===== config.mk =====
export PLATFORM = ihp-sg13g2
export DESIGN_NAME = load_store_unit
export DESIGN_NICKNAME = d
export VERILOG_FILES = /design/src/rtl/load_store_unit_pkg.sv /design/src/rtl/load_store_unit_lane_align.sv /design/src/rtl/load_store_unit.sv
export SDC_FILE = /design/constraint.sdc
export NUM_CORES = 1
export LEC_CHECK = 0
export BUFFER_PORTS_ARGS = -buffer_cell sg13g2_buf_2
export CAP_MARGIN = 20
export CORE_ASPECT_RATIO = 1.25
export CORE_MARGIN = 24
export CORE_UTILIZATION = 59
export CTS_BUF_LIST = sg13g2_buf_8
export CTS_CLUSTER_DIAMETER = 120
export CTS_CLUSTER_SIZE = 6
export DETAILED_ROUTE_END_ITERATION = 12
export PLACE_DENSITY = 0.88
export SYNTH_ARGS = -nofsm -noshare
export SYNTH_HDL_FRONTEND = slang
export SYNTH_HIERARCHICAL = 1
export SYNTH_SLANG_ARGS = --single-unit

===== constraint.sdc =====
create_clock -name clk -period 4.02 [get_ports clk]
set_clock_uncertainty 0.15 [all_clocks]
set_input_delay 0.201 -clock clk [delete_from_list [all_inputs] [get_ports clk]]
set_output_delay 0.201 -clock clk [all_outputs]
set_load 0.05 [all_outputs]

===== src/rtl/load_store_unit_pkg.sv =====
`default_nettype none
// ============================================================================
// Package     : mips_mem_pkg
// Description : Shared types for the MEM-stage load/store unit: memory
//               operation encoding, FSM state encoding and op helpers.
// Revision    : 1.0 - initial release
// ============================================================================
package mips_mem_pkg;

    typedef enum logic [2:0] {
        OP_LW  = 3'd0,
        OP_LH  = 3'd1,
        OP_LHU = 3'd2,
        OP_LB  = 3'd3,
        OP_LBU = 3'd4,
        OP_SW  = 3'd5,
        OP_SH  = 3'd6,
        OP_SB  = 3'd7
    } mem_op_t;

    localparam logic [2:0] C_ST_IDLE    = 3'd0;
    localparam logic [2:0] C_ST_LD_RD   = 3'd1;
    localparam logic [2:0] C_ST_LD_CAP  = 3'd2;
    localparam logic [2:0] C_ST_ST_WR   = 3'd3;
    localparam logic [2:0] C_ST_RMW_RD  = 3'd4;
    localparam logic [2:0] C_ST_RMW_MRG = 3'd5;
    localparam logic [2:0] C_ST_RMW_WR  = 3'd6;

    typedef enum logic [2:0] {
        ST_IDLE    = C_ST_IDLE,
        ST_LD_RD   = C_ST_LD_RD,
        ST_LD_CAP  = C_ST_LD_CAP,
        ST_ST_WR   = C_ST_ST_WR,
        ST_RMW_RD  = C_ST_RMW_RD,
        ST_RMW_MRG = C_ST_RMW_MRG,
        ST_RMW_WR  = C_ST_RMW_WR
    } lsu_state_t;

    function automatic logic is_store(input mem_op_t op);
        return (op == OP_SW) || (op == OP_SH) || (op == OP_SB);
    endfunction

    // Word ops need 4-byte alignment, halfword ops 2-byte; bytes never misalign.
    function automatic logic is_misaligned(input mem_op_t op, input logic [1:0] offs);
        logic r;
        case (op)
            OP_LW, OP_SW:         r = (offs != 2'b00);
            OP_LH, OP_LHU, OP_SH: r = offs[0];
            default:              r = 1'b0;
        endcase
        return r;
    endfunction

endpackage
`default_nettype wire


===== src/rtl/load_store_unit_lane_align.sv =====
`default_nettype none
// ============================================================================
// Module      : lsu_lane_align
// Description : Combinational little-endian lane steering.
//               Load path : picks byte/half/word from a memory word and
//                           sign- or zero-extends it.
//               Store path: merges a right-justified byte/half into the
//                           old memory word (SW passes wdata through).
// Ports       : word       old / read memory word
//               offs       byte offset addr[1:0]
//               op         mem_op_t encoding
//               wdata      right-justified store data
//               load_data  extended load result
//               store_word merged word to write back
// Revision    : 1.0 - initial release
// ============================================================================
module lsu_lane_align
    import mips_mem_pkg::*;
(
    input  logic [31:0] word,
    input  logic [1:0]  offs,
    input  logic [2:0]  op,
    input  logic [31:0] wdata,
    output logic [31:0] load_data,
    output logic [31:0] store_word
);

    mem_op_t     w_op;
    logic [7:0]  w_byte;
    logic [15:0] w_half;

    always_comb begin
        w_op = mem_op_t'(op);

        case (offs)
            2'd0:    w_byte = word[7:0];
            2'd1:    w_byte = word[15:8];
            2'd2:    w_byte = word[23:16];
            default: w_byte = word[31:24];
        endcase
        w_half = offs[1] ? word[31:16] : word[15:0];

        case (w_op)
            OP_LB:   load_data = {{24{w_byte[7]}}, w_byte};
            OP_LBU:  load_data = {24'd0, w_byte};
            OP_LH:   load_data = {{16{w_half[15]}}, w_half};
            OP_LHU:  load_data = {16'd0, w_half};
            default: load_data = word;
        endcase

        // Untouched lanes keep the value read from memory.
        store_word = word;
        case (w_op)
            OP_SB: begin
                case (offs)
                    2'd0:    store_word[7:0]   = wdata[7:0];
                    2'd1:    store_word[15:8]  = wdata[7:0];
                    2'd2:    store_word[23:16] = wdata[7:0];
                    default: store_word[31:24] = wdata[7:0];
                endcase
            end
            OP_SH: begin
                if (offs[1]) store_word[31:16] = wdata[15:0];
                else         store_word[15:0]  = wdata[15:0];
            end
            default: store_word = wdata;
        endcase
    end

endmodule
`default_nettype wire


===== src/rtl/load_store_unit.sv =====
`default_nettype none
// ============================================================================
// Module      : load_store_unit
// Description : MEM-stage initiator for a word-addressed, 1-cycle-latency
//               synchronous data memory. Accepts byte-addressed requests via
//               valid/ready, issues one-cycle read/write strobes, performs
//               read-modify-write for SH/SB, extends loads and reports
//               misaligned / out-of-range requests.
// Ports       : clk, rst (async, active-high)
//               req_valid/req_ready/req_op/req_addr/req_wdata  request side
//               resp_valid/resp_rdata/resp_err                 response pulse
//               mem_read/mem_write/mem_addr/mem_wdata/mem_rdata memory side
// Revision    : 1.0 - initial release
// ============================================================================
module load_store_unit
    import mips_mem_pkg::*;
#(
    parameter int MEM_AW = 8
) (
    input  logic              clk,
    input  logic              rst,
    input  logic              req_valid,
    output logic              req_ready,
    input  logic [2:0]        req_op,
    input  logic [31:0]       req_addr,
    input  logic [31:0]       req_wdata,
    output logic              resp_valid,
    output logic [31:0]       resp_rdata,
    output logic              resp_err,
    output logic              mem_read,
    output logic              mem_write,
    output logic [MEM_AW-1:0] mem_addr,
    output logic [31:0]       mem_wdata,
    input  logic [31:0]       mem_rdata
);

    lsu_state_t  r_state;
    logic [2:0]  r_op;
    logic [1:0]  r_offs;
    logic [31:0] r_wdata;

    mem_op_t     w_req_op;
    logic        w_bad;
    logic [31:0] w_load_data;
    logic [31:0] w_store_word;

    assign w_req_op  = mem_op_t'(req_op);
    assign w_bad     = is_misaligned(w_req_op, req_addr[1:0])
                     || (req_addr[31:MEM_AW+2] != '0);
    assign req_ready = (r_state == ST_IDLE);

    // Operates on the word returned by the memory in LD_CAP / RMW_MRG.
    lsu_lane_align u_lane_align (
        .word       (mem_rdata),
        .offs       (r_offs),
        .op         (r_op),
        .wdata      (r_wdata),
        .load_data  (w_load_data),
        .store_word (w_store_word)
    );

    always_ff @(posedge clk or posedge rst) begin
        if (rst) begin
            r_state    <= ST_IDLE;
            r_op       <= 3'd0;
            r_offs     <= 2'd0;
            r_wdata    <= 32'd0;
            resp_valid <= 1'b0;
            resp_rdata <= 32'd0;
            resp_err   <= 1'b0;
            mem_read   <= 1'b0;
            mem_write  <= 1'b0;
            mem_addr   <= '0;
            mem_wdata  <= 32'd0;
        end else begin
            // Strobes and response are single-cycle pulses by default.
            resp_valid <= 1'b0;
            resp_err   <= 1'b0;
            resp_rdata <= 32'd0;
            mem_read   <= 1'b0;
            mem_write  <= 1'b0;

            case (r_state)
                ST_IDLE: begin
                    if (req_valid) begin
                        r_op     <= req_op;
                        r_offs   <= req_addr[1:0];
                        r_wdata  <= req_wdata;
                        mem_addr <= req_addr[MEM_AW+1:2];
                        if (w_bad) begin
                            resp_valid <= 1'b1;
                            resp_err   <= 1'b1;
                        end else if (w_req_op == OP_SW) begin
                            mem_write <= 1'b1;
                            mem_wdata <= req_wdata;
                            r_state   <= ST_ST_WR;
                        end else if (is_store(w_req_op)) begin
                            mem_read <= 1'b1;
                            r_state  <= ST_RMW_RD;
                        end else begin
                            mem_read <= 1'b1;
                            r_state  <= ST_LD_RD;
                        end
                    end
                end
                ST_LD_RD:   r_state <= ST_LD_CAP;
                ST_LD_CAP: begin
                    resp_rdata <= w_load_data;
                    resp_valid <= 1'b1;
                    r_state    <= ST_IDLE;
                end
                ST_ST_WR: begin
                    resp_valid <= 1'b1;
                    r_state    <= ST_IDLE;
                end
                ST_RMW_RD:  r_state <= ST_RMW_MRG;
                ST_RMW_MRG: begin
                    mem_wdata <= w_store_word;
                    mem_write <= 1'b1;
                    r_state   <= ST_RMW_WR;
                end
                ST_RMW_WR: begin
                    resp_valid <= 1'b1;
                    r_state    <= ST_IDLE;
                end
                default:    r_state <= ST_IDLE;
            endcase
        end
    end

endmodule
`default_nettype wire


==> impl_metrics.yaml, run 1 <==
min_path:
  min_to: "resp_rdata[3]$_DFF_PP0_"
  min_path_type: "input pin to flip-flop"
  hold_start: "mem_rdata[3]"
  whs_path_depth: 4
detailed_routing:
  metal3WireLength_mm: 15.20
  drt_first_pass_iters: 5
  route.detailed.drc: 0
  via_per_inst: 6.711
  routedWlPerCell_um: 31.53
  dr_wl_metal4_mm: 3.071
  drt-initial-drc-count: 624
  dr_total_vias: 7697
  ant_nets: 0
  top_layer: "Metal5"
  wl_metal2_mm: 17.82
  routed_wl_mm: 36.16
timing:
  post-route-min-period_ns: 2.031
  slew_viol_final: 0
  timing.final.ws_setup_ns: 1.989
  worst_pin_slew_ns: 0.5721
  drv_fanout: 1
  hold_viol: 0
  setup_viol: 0
  fin_crit_sh: 0.5051
  rsz0062_at_grt: "no"
  maxSlewHeadroom: 0.7718
  max_freq_mhz: 492.5
  tns_ns: 0
setup_path:
  reg2reg_from: "r_state[2]$_DFFE_PP0P_"
  timing.critical_path.mode_cell: "buf_1"
  crit_slowest_cell: "dlygate4sd3_1"
  cp_data_arrival_time_ns: 2.05
  r2r_cells: 8
  crit_required_ns: 4.04
  reg2reg_to: "mem_wdata[12]$_DFFE_PP0P_"
  crit_fanout: 8
  critPathMaxStageDelay_ns: 0.35
  r2r_slack_ns: 2.05
  startpoint_type: "input pin"
  cp-end-kind: "flip-flop"
  crit_type: "input pin to flip-flop"
  path_cells: "dlygate4sd3_1 > buf_2 > nor2b_2 > nand4_1 > or2_1 > buf_1 > buf_1 > buf_1 > o21ai_1 > a22oi_1"
floorplanning:
  fp-row-count: 43
  core-area_mm2: 0.02161
  die_area_mm2: 0.03878
  die_h_um: 214.2
  ios: 179
  tap_cells: 0
  start_util: 0.6036
  die_w_um: 181.0
cells_and_area:
  seq_area_mm2: 0.005683
  drive_above_1_share: 0.2363
  final_common_cell: "buf_2"
  syn_to_final_growth_pct: 25.83
  fin_cells: 1147
  final_cell_mix: "buf_2 (178), o21ai_1 (117), dfrbpq_1 (116)"
  multiInputGateArea_mm2: 0.005962
  num-fill-cells: 862
  n_antenna_cell: 0
  nNetsFinal: 1239
placed_design:
  dp_hpwl_mm: 25.96
  dp_cells: 1038
  dp_slack_ns: 2.042
  gp_congestion: 0.6389
  numPortBuffers: 178
synthesis:
  ys_seq_area_frac: 0.4357
  synth_top_area_cell: "dfrbpq_1"
  synth.avg_cell_area_um2: 15.72
  synth_seq_cells: 116
  netlist_area_mm2: 0.01304
  synth_cells: 830
  ys_warn_count: 4
  yosysUniqueCellTypes: 35
  synth_nets: 932
  synth_top_area_frac: 0.4357
  synth_area_leaders: "dfrbpq_1 (44%), o21ai_1 (8.1%), mux2_1 (6.1%)"
power_and_ir_drop:
  power.share.clock: 0.394
  seqPwrFrac: 0.485
  irDropWorstVdd_uv: 4213
  combPwrFrac: 0.121
  p_leak_uw: 0.4707
  internal_power_uw: 2676
  p_sw_uw: 679.3
  powerDensity_mw_per_mm2: 204.5
  swShare: 0.2024
clocking:
  clk_pin_slew_ns: 0.02
  numCtsBuffers: 49
  cts_htree_levels: 5
  clockBufferDepth: 3
  cts_tree: "built"
  cts_root_buf: "buf_8"
  cts.sinks: 116
  ctsResizeCount: 0
  clock_latency_ns: 0.30
global_route:
  grt_max_degree: 17
  antenna_found_initial: 0
  grt_pass1_vias: 7250
  grt_overflow: 0
  grt_pass1_wl_mm: 53.82
  track_usage: 0.1238
job:
  maxCapViolCount: 0
run_status:
  violations: "fanout limit"
  outcome: "finished with violations"
## worst max-delay path by stage
| stage | startpoint | end | cells after the start |
|---|---|---|---|
| floorplan | rst | mem_addr[0]$_DFFE_PP0P_ | 1 |
| global placement | req_addr[19] | mem_wdata[12]$_DFFE_PP0P_ | 9 |
| detailed placement | req_addr[20] | mem_wdata[13]$_DFFE_PP0P_ | 9 |
| CTS | req_valid | mem_wdata[13]$_DFFE_PP0P_ | 10 |
| global route | req_valid | mem_wdata[11]$_DFFE_PP0P_ | 10 |
| finish | req_valid | mem_wdata[11]$_DFFE_PP0P_ | 10 |
## logic make-up after synthesis
group                  count (synthesis)  synth area share
AO/OA/AOI/OAI                        262            0.2093
flip-flops                           116            0.4357
buffers and inverters                148            0.1073
multiplexers                          48           0.07290
AND/OR/NAND/NOR                      255            0.1736
XOR/XNOR                               1          0.001113
## routing by layer
metal | track usage | vias to the layer above
Metal3 | 0.1787 | 480
Metal2 | 0.3242 | 3616
Metal4 | 0.01231 | 12
Metal5 | 0 | -
Metal1 | - | 3589
## worst max-delay path: cells and delay by family
kind            cells  cell delay, ns
buf+inv             5            0.97
simple gates        3            0.65
compound gates      2            0.22
## synthesized netlist by cell type (all sizes together)
cell,count
o21ai,117
dfrbpq,116
inv,80
nand2,79
buf,67
a21oi,66
a22oi,65
and2,53
nor3,52
mux2,44
or2,15
nor2b,14
nor2,13
a21o,10
nor4,7
nand3,6
nand2b,5
nand4,5
a221oi,4
mux4,4
nand3b,3
and3,2
and4,1
dlygate4sd1,1
xor2,1
## state kept, by name (all words and copies together) (netlist names)
register / flops
r_state: 3
r_offs: 2
resp_rdata: 32
r_op: 3
mem_addr: 8
resp_err: 1
r_wdata: 32
mem_write: 1
mem_wdata: 32
resp_valid: 1
mem_read: 1
## stage by stage
step / utilization / area [um2] / total power (uW) / hold WS, ns
detailed placement: 0.6667 / 14410 / 1995 / 0.1261
floorplan: - / 13040 / 1884 / 0.1123
global route: 0.7595 / 16410 / 3452 / 0.01357
global placement: 0.6667 / 14410 / 1988 / 0.1212
finish: 0.7595 / 16410 / 3356 / 0.01656
CTS: 0.7595 / 16410 / 3342 / 0.002551
## final cells by class
type / count / area share
clock buffer: 49 / 0.07042
clock inverter: 12 / 0.003980
inverter: 80 / 0.02664
multi-input combinational: 566 / 0.3633
sequential: 116 / 0.3462
timing repair buffer: 324 / 0.1895
## power groups by stage
stage / Clock [uW] / Combinational (uW) / Sequential [uW]
2_1_floorplan: 0 / 237 / 1650
3_3_place_gp: 0 / 353 / 1640
3_5_place_dp: 0 / 359 / 1640
4_1_cts: 1320 / 395 / 1630
5_1_grt: 1380 / 438 / 1630
6_report: 1320 / 406 / 1630
## what timing repair did
item	4_1_cts	5_1_grt
hold buffers	48	0
hold endpoints to repair	50	0
setup buffers	0	0
Note: power is estimated with default switching activity, not from simulation.
==> inputs of run 2 (changes only) <==
CORE_UTILIZATION = 57   (was 59)
PLACE_DENSITY = 0.85   (was 0.88)
clock period = 2 ns   (was 4.02 ns; I/O delays follow)
==> run 2 against run 1 <==
  * The flow still finishes with violations (fanout limit)
  * First-iteration DRC count rose by 23%
  * Critical path depth fell by 3
  * Flip-flop and latch count is the same
  * Largest cell class unchanged
  * Largest power group unchanged
==> impl_metrics.yaml, run 2 (synthesis gave the netlist of run 1 again) <==
run_status:
  outcome: "finished with violations"
  violations: "fanout limit"
placed_design:
  dp_hpwl_mm: 26.55
  gp_congestion: 0.6247
  dp_cells: 1048
  numPortBuffers: 178
  place_area_mm2: 0.01450
  dp_slack_ns: 0.4396
detailed_routing:
  via_per_inst: 6.459
  route.detailed.drc: 0
  top_layer: "Metal5"
  wl_metal2_mm: 18.45
  drt_first_pass_iters: 4
  dr_total_vias: 7647
  metal3WireLength_mm: 15.30
  dr_wl_metal4_mm: 3.137
  routed_wl_mm: 36.95
  ant_nets: 0
  routedWlPerCell_um: 31.20
  drt-initial-drc-count: 769
timing:
  worst_pin_slew_ns: 0.4436
  drv_fanout: 1
  maxSlewHeadroom: 0.8231
  setup_viol: 0
  slew_viol_final: 0
  rsz0062_at_grt: "no"
  max_freq_mhz: 534.8
  hold_viol: 0
  whs_ns: 0.02087
  post-route-min-period_ns: 1.870
  fin_crit_sh: 0.9349
  timing.final.ws_setup_ns: 0.1302
  tns_ns: 0
setup_path:
  startpoint_type: "flip-flop"
  crit_slowest_cell: "dlygate4sd3_1"
  crit_family: "buffers and inverters"
  r2r_cells: 7
  crit_required_ns: 2.03
  cp_data_arrival_time_ns: 1.90
  cp-end-kind: "flip-flop"
  path_cells: "buf_1 > buf_1 > mux4_1 > a22oi_1 > nand2_1 > dlygate4sd3_1 > and2_1"
  critPathBufInv: 3
  r2r_slack_ns: 0.13
  crit_fanout: 8
  reg2reg_to: "resp_rdata[1]$_DFF_PP0_"
  reg2reg_from: "r_offs[0]$_DFFE_PP0P_"
  crit_type: "flip-flop to flip-flop"
  timing.critical_path.mode_cell: "buf_1"
  critPathMaxStageDelay_ns: 0.40
clocking:
  clock_latency_ns: 0.30
  cts_tree: "built"
  postCtsSetupBuffers: 0
  cts_root_buf: "buf_8"
  ctsResizeCount: 0
  cts.sinks: 116
  numCtsBuffers: 49
  cts_htree_levels: 5
  clockBufferDepth: 3
  clk_pin_slew_ns: 0.03
  cts_hold_buf: 75
global_route:
  track_usage: 0.1229
  grt_pass1_vias: 7490
  antenna_found_initial: 0
  grt_max_degree: 17
  grt_overflow: 0
  grt_pass1_wl_mm: 55.15
cells_and_area:
  n_antenna_cell: 0
  final_cell_mix: "buf_2 (189), o21ai_1 (117), dfrbpq_1 (116)"
  seq_area_mm2: 0.005683
  num-fill-cells: 928
  final_common_cell: "buf_2"
  reg_top3: "mem_wdata x32, r_wdata x32, resp_rdata x32"
  nNetsFinal: 1276
  drive_above_1_share: 0.2390
  multiInputGateArea_mm2: 0.005962
  stdcell_area_mm2: 0.01695
  fin_cells: 1184
  syn_to_final_growth_pct: 29.93
floorplanning:
  core-area_mm2: 0.02243
  tap_cells: 0
  start_util: 0.5814
  fp-row-count: 44
  die_w_um: 183.3
  ios: 179
  die_area_mm2: 0.03980
  die_h_um: 217.1
job:
  maxCapViolCount: 0
power_and_ir_drop:
  powerDensity_mw_per_mm2: 401.9
  p_leak_uw: 0.4918
  irDropWorstVdd_uv: 6733
min_path:
  whs_path_depth: 4
  hold_start: "mem_rdata[23]"
  min_to: "resp_rdata[23]$_DFF_PP0_"
  min_path_type: "input pin to flip-flop"
-- run 2: cell type report --
type,instances,share of cell area
Clock inverter,12,0.003854
Clock buffer,49,0.06819
Inverter,80,0.02591
Multi-Input combinational cell,566,0.3518
Timing Repair Buffer,361,0.2150
Sequential cell,116,0.3353
-- run 2: how the worst max path moves through the flow --
| stage | start | endpoint | slack, ns | cells after the start |
|---|---|---|---|---|
| finish | r_offs[0]$_DFFE_PP0P_ | resp_rdata[1]$_DFF_PP0_ | 0.13 | 7 |
| floorplan | rst | mem_addr[0]$_DFFE_PP0P_ | 0.53 | 1 |
| CTS | r_offs[0]$_DFFE_PP0P_ | resp_rdata[1]$_DFF_PP0_ | 0.18 | 7 |
| global placement | r_offs[1]$_DFFE_PP0P_ | resp_rdata[8]$_DFF_PP0_ | 0.48 | 7 |
| detailed placement | r_op[2]$_DFFE_PP0P_ | resp_rdata[26]$_DFF_PP0_ | 0.44 | 6 |
| global route | r_offs[0]$_DFFE_PP0P_ | resp_rdata[1]$_DFF_PP0_ | 0.04 | 7 |
-- run 2: worst min-delay path: stages --
cell and delay [ns]:
buf_2 0.10, a21oi_1 0.09, o21ai_1 0.07, and2_1 0.08
-- run 2: where the power goes --
| part | switching (uW) | internal (uW) | total (uW) |
|---|---|---|---|
| Combinational | 466 | 398 | 865 |
| Clock | 868 | 1810 | 2670 |
| Sequential | 54.8 | 3220 | 3270 |
| Total | 1390 | 5420 | 6810 |
-- run 2: through the flow --
stage,util,power [uW]
after floorplan,-,3776
after global placement,0.6465,4011
after detailed placement,0.6465,4027
after CTS,0.7555,6772
after global routing,0.7555,7003
final,0.7555,6812
-- run 2: layer usage --
layer,vias to the layer above,GRT usage
Metal1,3665,-
Metal2,3539,0.3194
Metal3,437,0.1774
Metal4,6,0.01146
Metal5,-,0
==> inputs of run 3 (changes only) <==
CORE_UTILIZATION = 59   (was 57)
PLACE_DENSITY = 0.88   (was 0.85)
clock period = 2.28 ns   (was 2 ns; I/O delays follow)
==> run 3 against run 2 <==
  * The run still ends with fanout limit unresolved
  * Core utilization rose by 2.2 points
  * Final cell count decreased by 0.76%
  * Wire length shrank 0.49%
  * Worst hold slack got worse by 0.017 ns
  * Register-to-register slack improved by 0.36 ns
  * Power down 13%
  * Sequential share of layout area rose by 0.29 points
  * Non-clock buffer count decreased by 9
  * Via count up 3.0%
  * Critical path type is now input pin to flip-flop
  * Critical endpoint is now mem_wdata[17]$_DFFE_PP0P_
  * Largest power group unchanged
==> impl_metrics.yaml, run 3 (synthesis gave the netlist of run 1 again) <==
detailed_routing:
  metal3WireLength_mm: 15.41
  dr_total_vias: 7875
  wl_metal2_mm: 17.69
  dr_wl_metal4_mm: 3.549
  ant_nets: 0
  drt-initial-drc-count: 931
  drt_first_pass_iters: 5
  routedWlPerCell_um: 31.29
  route.detailed.drc: 0
  via_per_inst: 6.702
  top_layer: "Metal5"
  routed_wl_mm: 36.77
run_status:
  violations: "fanout limit"
  outcome: "finished with violations"
timing:
  rsz0062_at_grt: "no"
  post-route-min-period_ns: 2.066
  max_freq_mhz: 484.1
  worst_pin_slew_ns: 0.5664
  whs_ns: 0.004222
  fin_crit_sh: 0.9060
  drv_fanout: 1
  setup_viol: 0
  tns_ns: 0
  hold_viol: 0
  slew_viol_final: 0
  maxSlewHeadroom: 0.7741
min_path:
  min_path_type: "input pin to flip-flop"
  min_to: "resp_rdata[17]$_DFF_PP0_"
  whs_path_depth: 4
  hold_start: "mem_rdata[17]"
setup_path:
  crit_fanout: 8
  r2r_slack_ns: 0.49
  path_cells: "dlygate4sd3_1 > buf_2 > nor2_1 > dlygate4sd3_1 > nand2_1 > buf_1 > buf_1 > buf_1 > nor3_1 > a21oi_2 > a22oi_1"
  crit_required_ns: 2.30
  timing.critical_path.mode_cell: "buf_1"
  critPathMaxStageDelay_ns: 0.38
  reg2reg_from: "r_state[2]$_DFFE_PP0P_"
  cp-end-kind: "flip-flop"
  cp_data_arrival_time_ns: 2.08
  crit_slowest_cell: "dlygate4sd3_1"
  r2r_cells: 7
  critPathBufInv: 6
  crit_type: "input pin to flip-flop"
  reg2reg_to: "mem_wdata[17]$_DFFE_PP0P_"
  startpoint_type: "input pin"
  crit_family: "buffers and inverters"
global_route:
  track_usage: 0.1267
  antenna_found_initial: 0
  grt_max_degree: 17
  grt_pass1_wl_mm: 55.38
  grt_pass1_vias: 7490
  grt_overflow: 0
cells_and_area:
  nNetsFinal: 1267
  fin_cells: 1175
  drive_above_1_share: 0.2400
  num-fill-cells: 851
  final_cell_mix: "buf_2 (187), o21ai_1 (117), dfrbpq_1 (116)"
  final_common_cell: "buf_2"
  reg_top3: "mem_wdata x32, r_wdata x32, resp_rdata x32"
  syn_to_final_growth_pct: 28.84
  n_antenna_cell: 0
clocking:
  clockBufferDepth: 3
  numCtsBuffers: 49
  cts_hold_buf: 66
  cts_htree_levels: 5
  cts_tree: "built"
  postCtsSetupBuffers: 0
  clk_pin_slew_ns: 0.02
  cts_root_buf: "buf_8"
  clock_latency_ns: 0.30
  ctsResizeCount: 0
  cts.sinks: 116
placed_design:
  gp_congestion: 0.6374
  dp_hpwl_mm: 26.52
  numPortBuffers: 178
  dp_cells: 1048
floorplanning:
  die_area_mm2: 0.03878
  core-area_mm2: 0.02161
  die_w_um: 181.0
  start_util: 0.6036
  fp-row-count: 43
  die_h_um: 214.2
  tap_cells: 0
  ios: 179
power_and_ir_drop:
  combPwrFrac: 0.124
  p_sw_uw: 1201
  irDropWorstVdd_uv: 18650
  swShare: 0.2022
  internal_power_uw: 4736
  powerDensity_mw_per_mm2: 353.3
  seqPwrFrac: 0.484
  power.share.clock: 0.393
  p_leak_uw: 0.4524
job:
  maxCapViolCount: 0
## run 3: cell types whose count changed in the layout (fill, tap and decap cells not counted), sizes merged
cell         delta
dlygate4sd3     -9
## run 3: layer usage
layer | track usage | vias up
Metal3 | 0.1835 | 552
Metal4 | 0.01137 | 16
Metal1 | - | 3654
Metal2 | 0.3308 | 3653
Metal5 | 0.0009874 | -
## run 3: final cells by class
type	count	area, um2	share of cell area
inverter	80	439.1	0.02613
multi-input combinational	566	5962	0.3548
clock inverter	12	65.32	0.003887
clock buffer	49	1156	0.06878
sequential	116	5683	0.3382
timing repair buffer	352	3500	0.2083
## run 3: worst max path at each step
stage,endpoint,depth (start not counted),start,slack (ns)
after floorplan,mem_addr[0]$_DFFE_PP0P_,1,rst,0.79
after global placement,mem_wdata[11]$_DFFE_PP0P_,8,req_op[2],0.67
after detailed placement,mem_wdata[10]$_DFFE_PP0P_,8,req_valid,0.60
after CTS,mem_wdata[19]$_DFFE_PP0P_,11,req_addr[23],0.33
after global routing,mem_wdata[17]$_DFFE_PP0P_,11,req_addr[23],0.17
final,mem_wdata[17]$_DFFE_PP0P_,11,req_addr[23],0.21
## run 3: power by group through the flow
stage               Combinational, uW  Clock, uW  Sequential [uW]
global route                      794       2440             2880
global placement                  624          0             2890
detailed placement                637          0             2890
finish                            733       2330             2870
CTS                               713       2320             2870
floorplan                         418          0             2900
## run 3: worst reg2reg max path: stages (launching register included)
cell	delay (ns)
dfrbpq_1	0.21
nor2b_2	0.13
nand4_1	0.33
or2_1	0.26
buf_1	0.18
buf_1	0.19
o21ai_1	0.15
a22oi_1	0.08
## run 3: per-stage QoR
stage               cell area (um2)  worst slack, ns  utilization  power [uW]
floorplan                     13050           0.7913            -        3313
global placement              14510           0.6720       0.6712        3511
detailed placement            14510           0.5981       0.6712        3525
CTS                           16810           0.3338       0.7776        5906
global route                  16810           0.1684       0.7776        6110
finish                        16810           0.2142       0.7776        5937
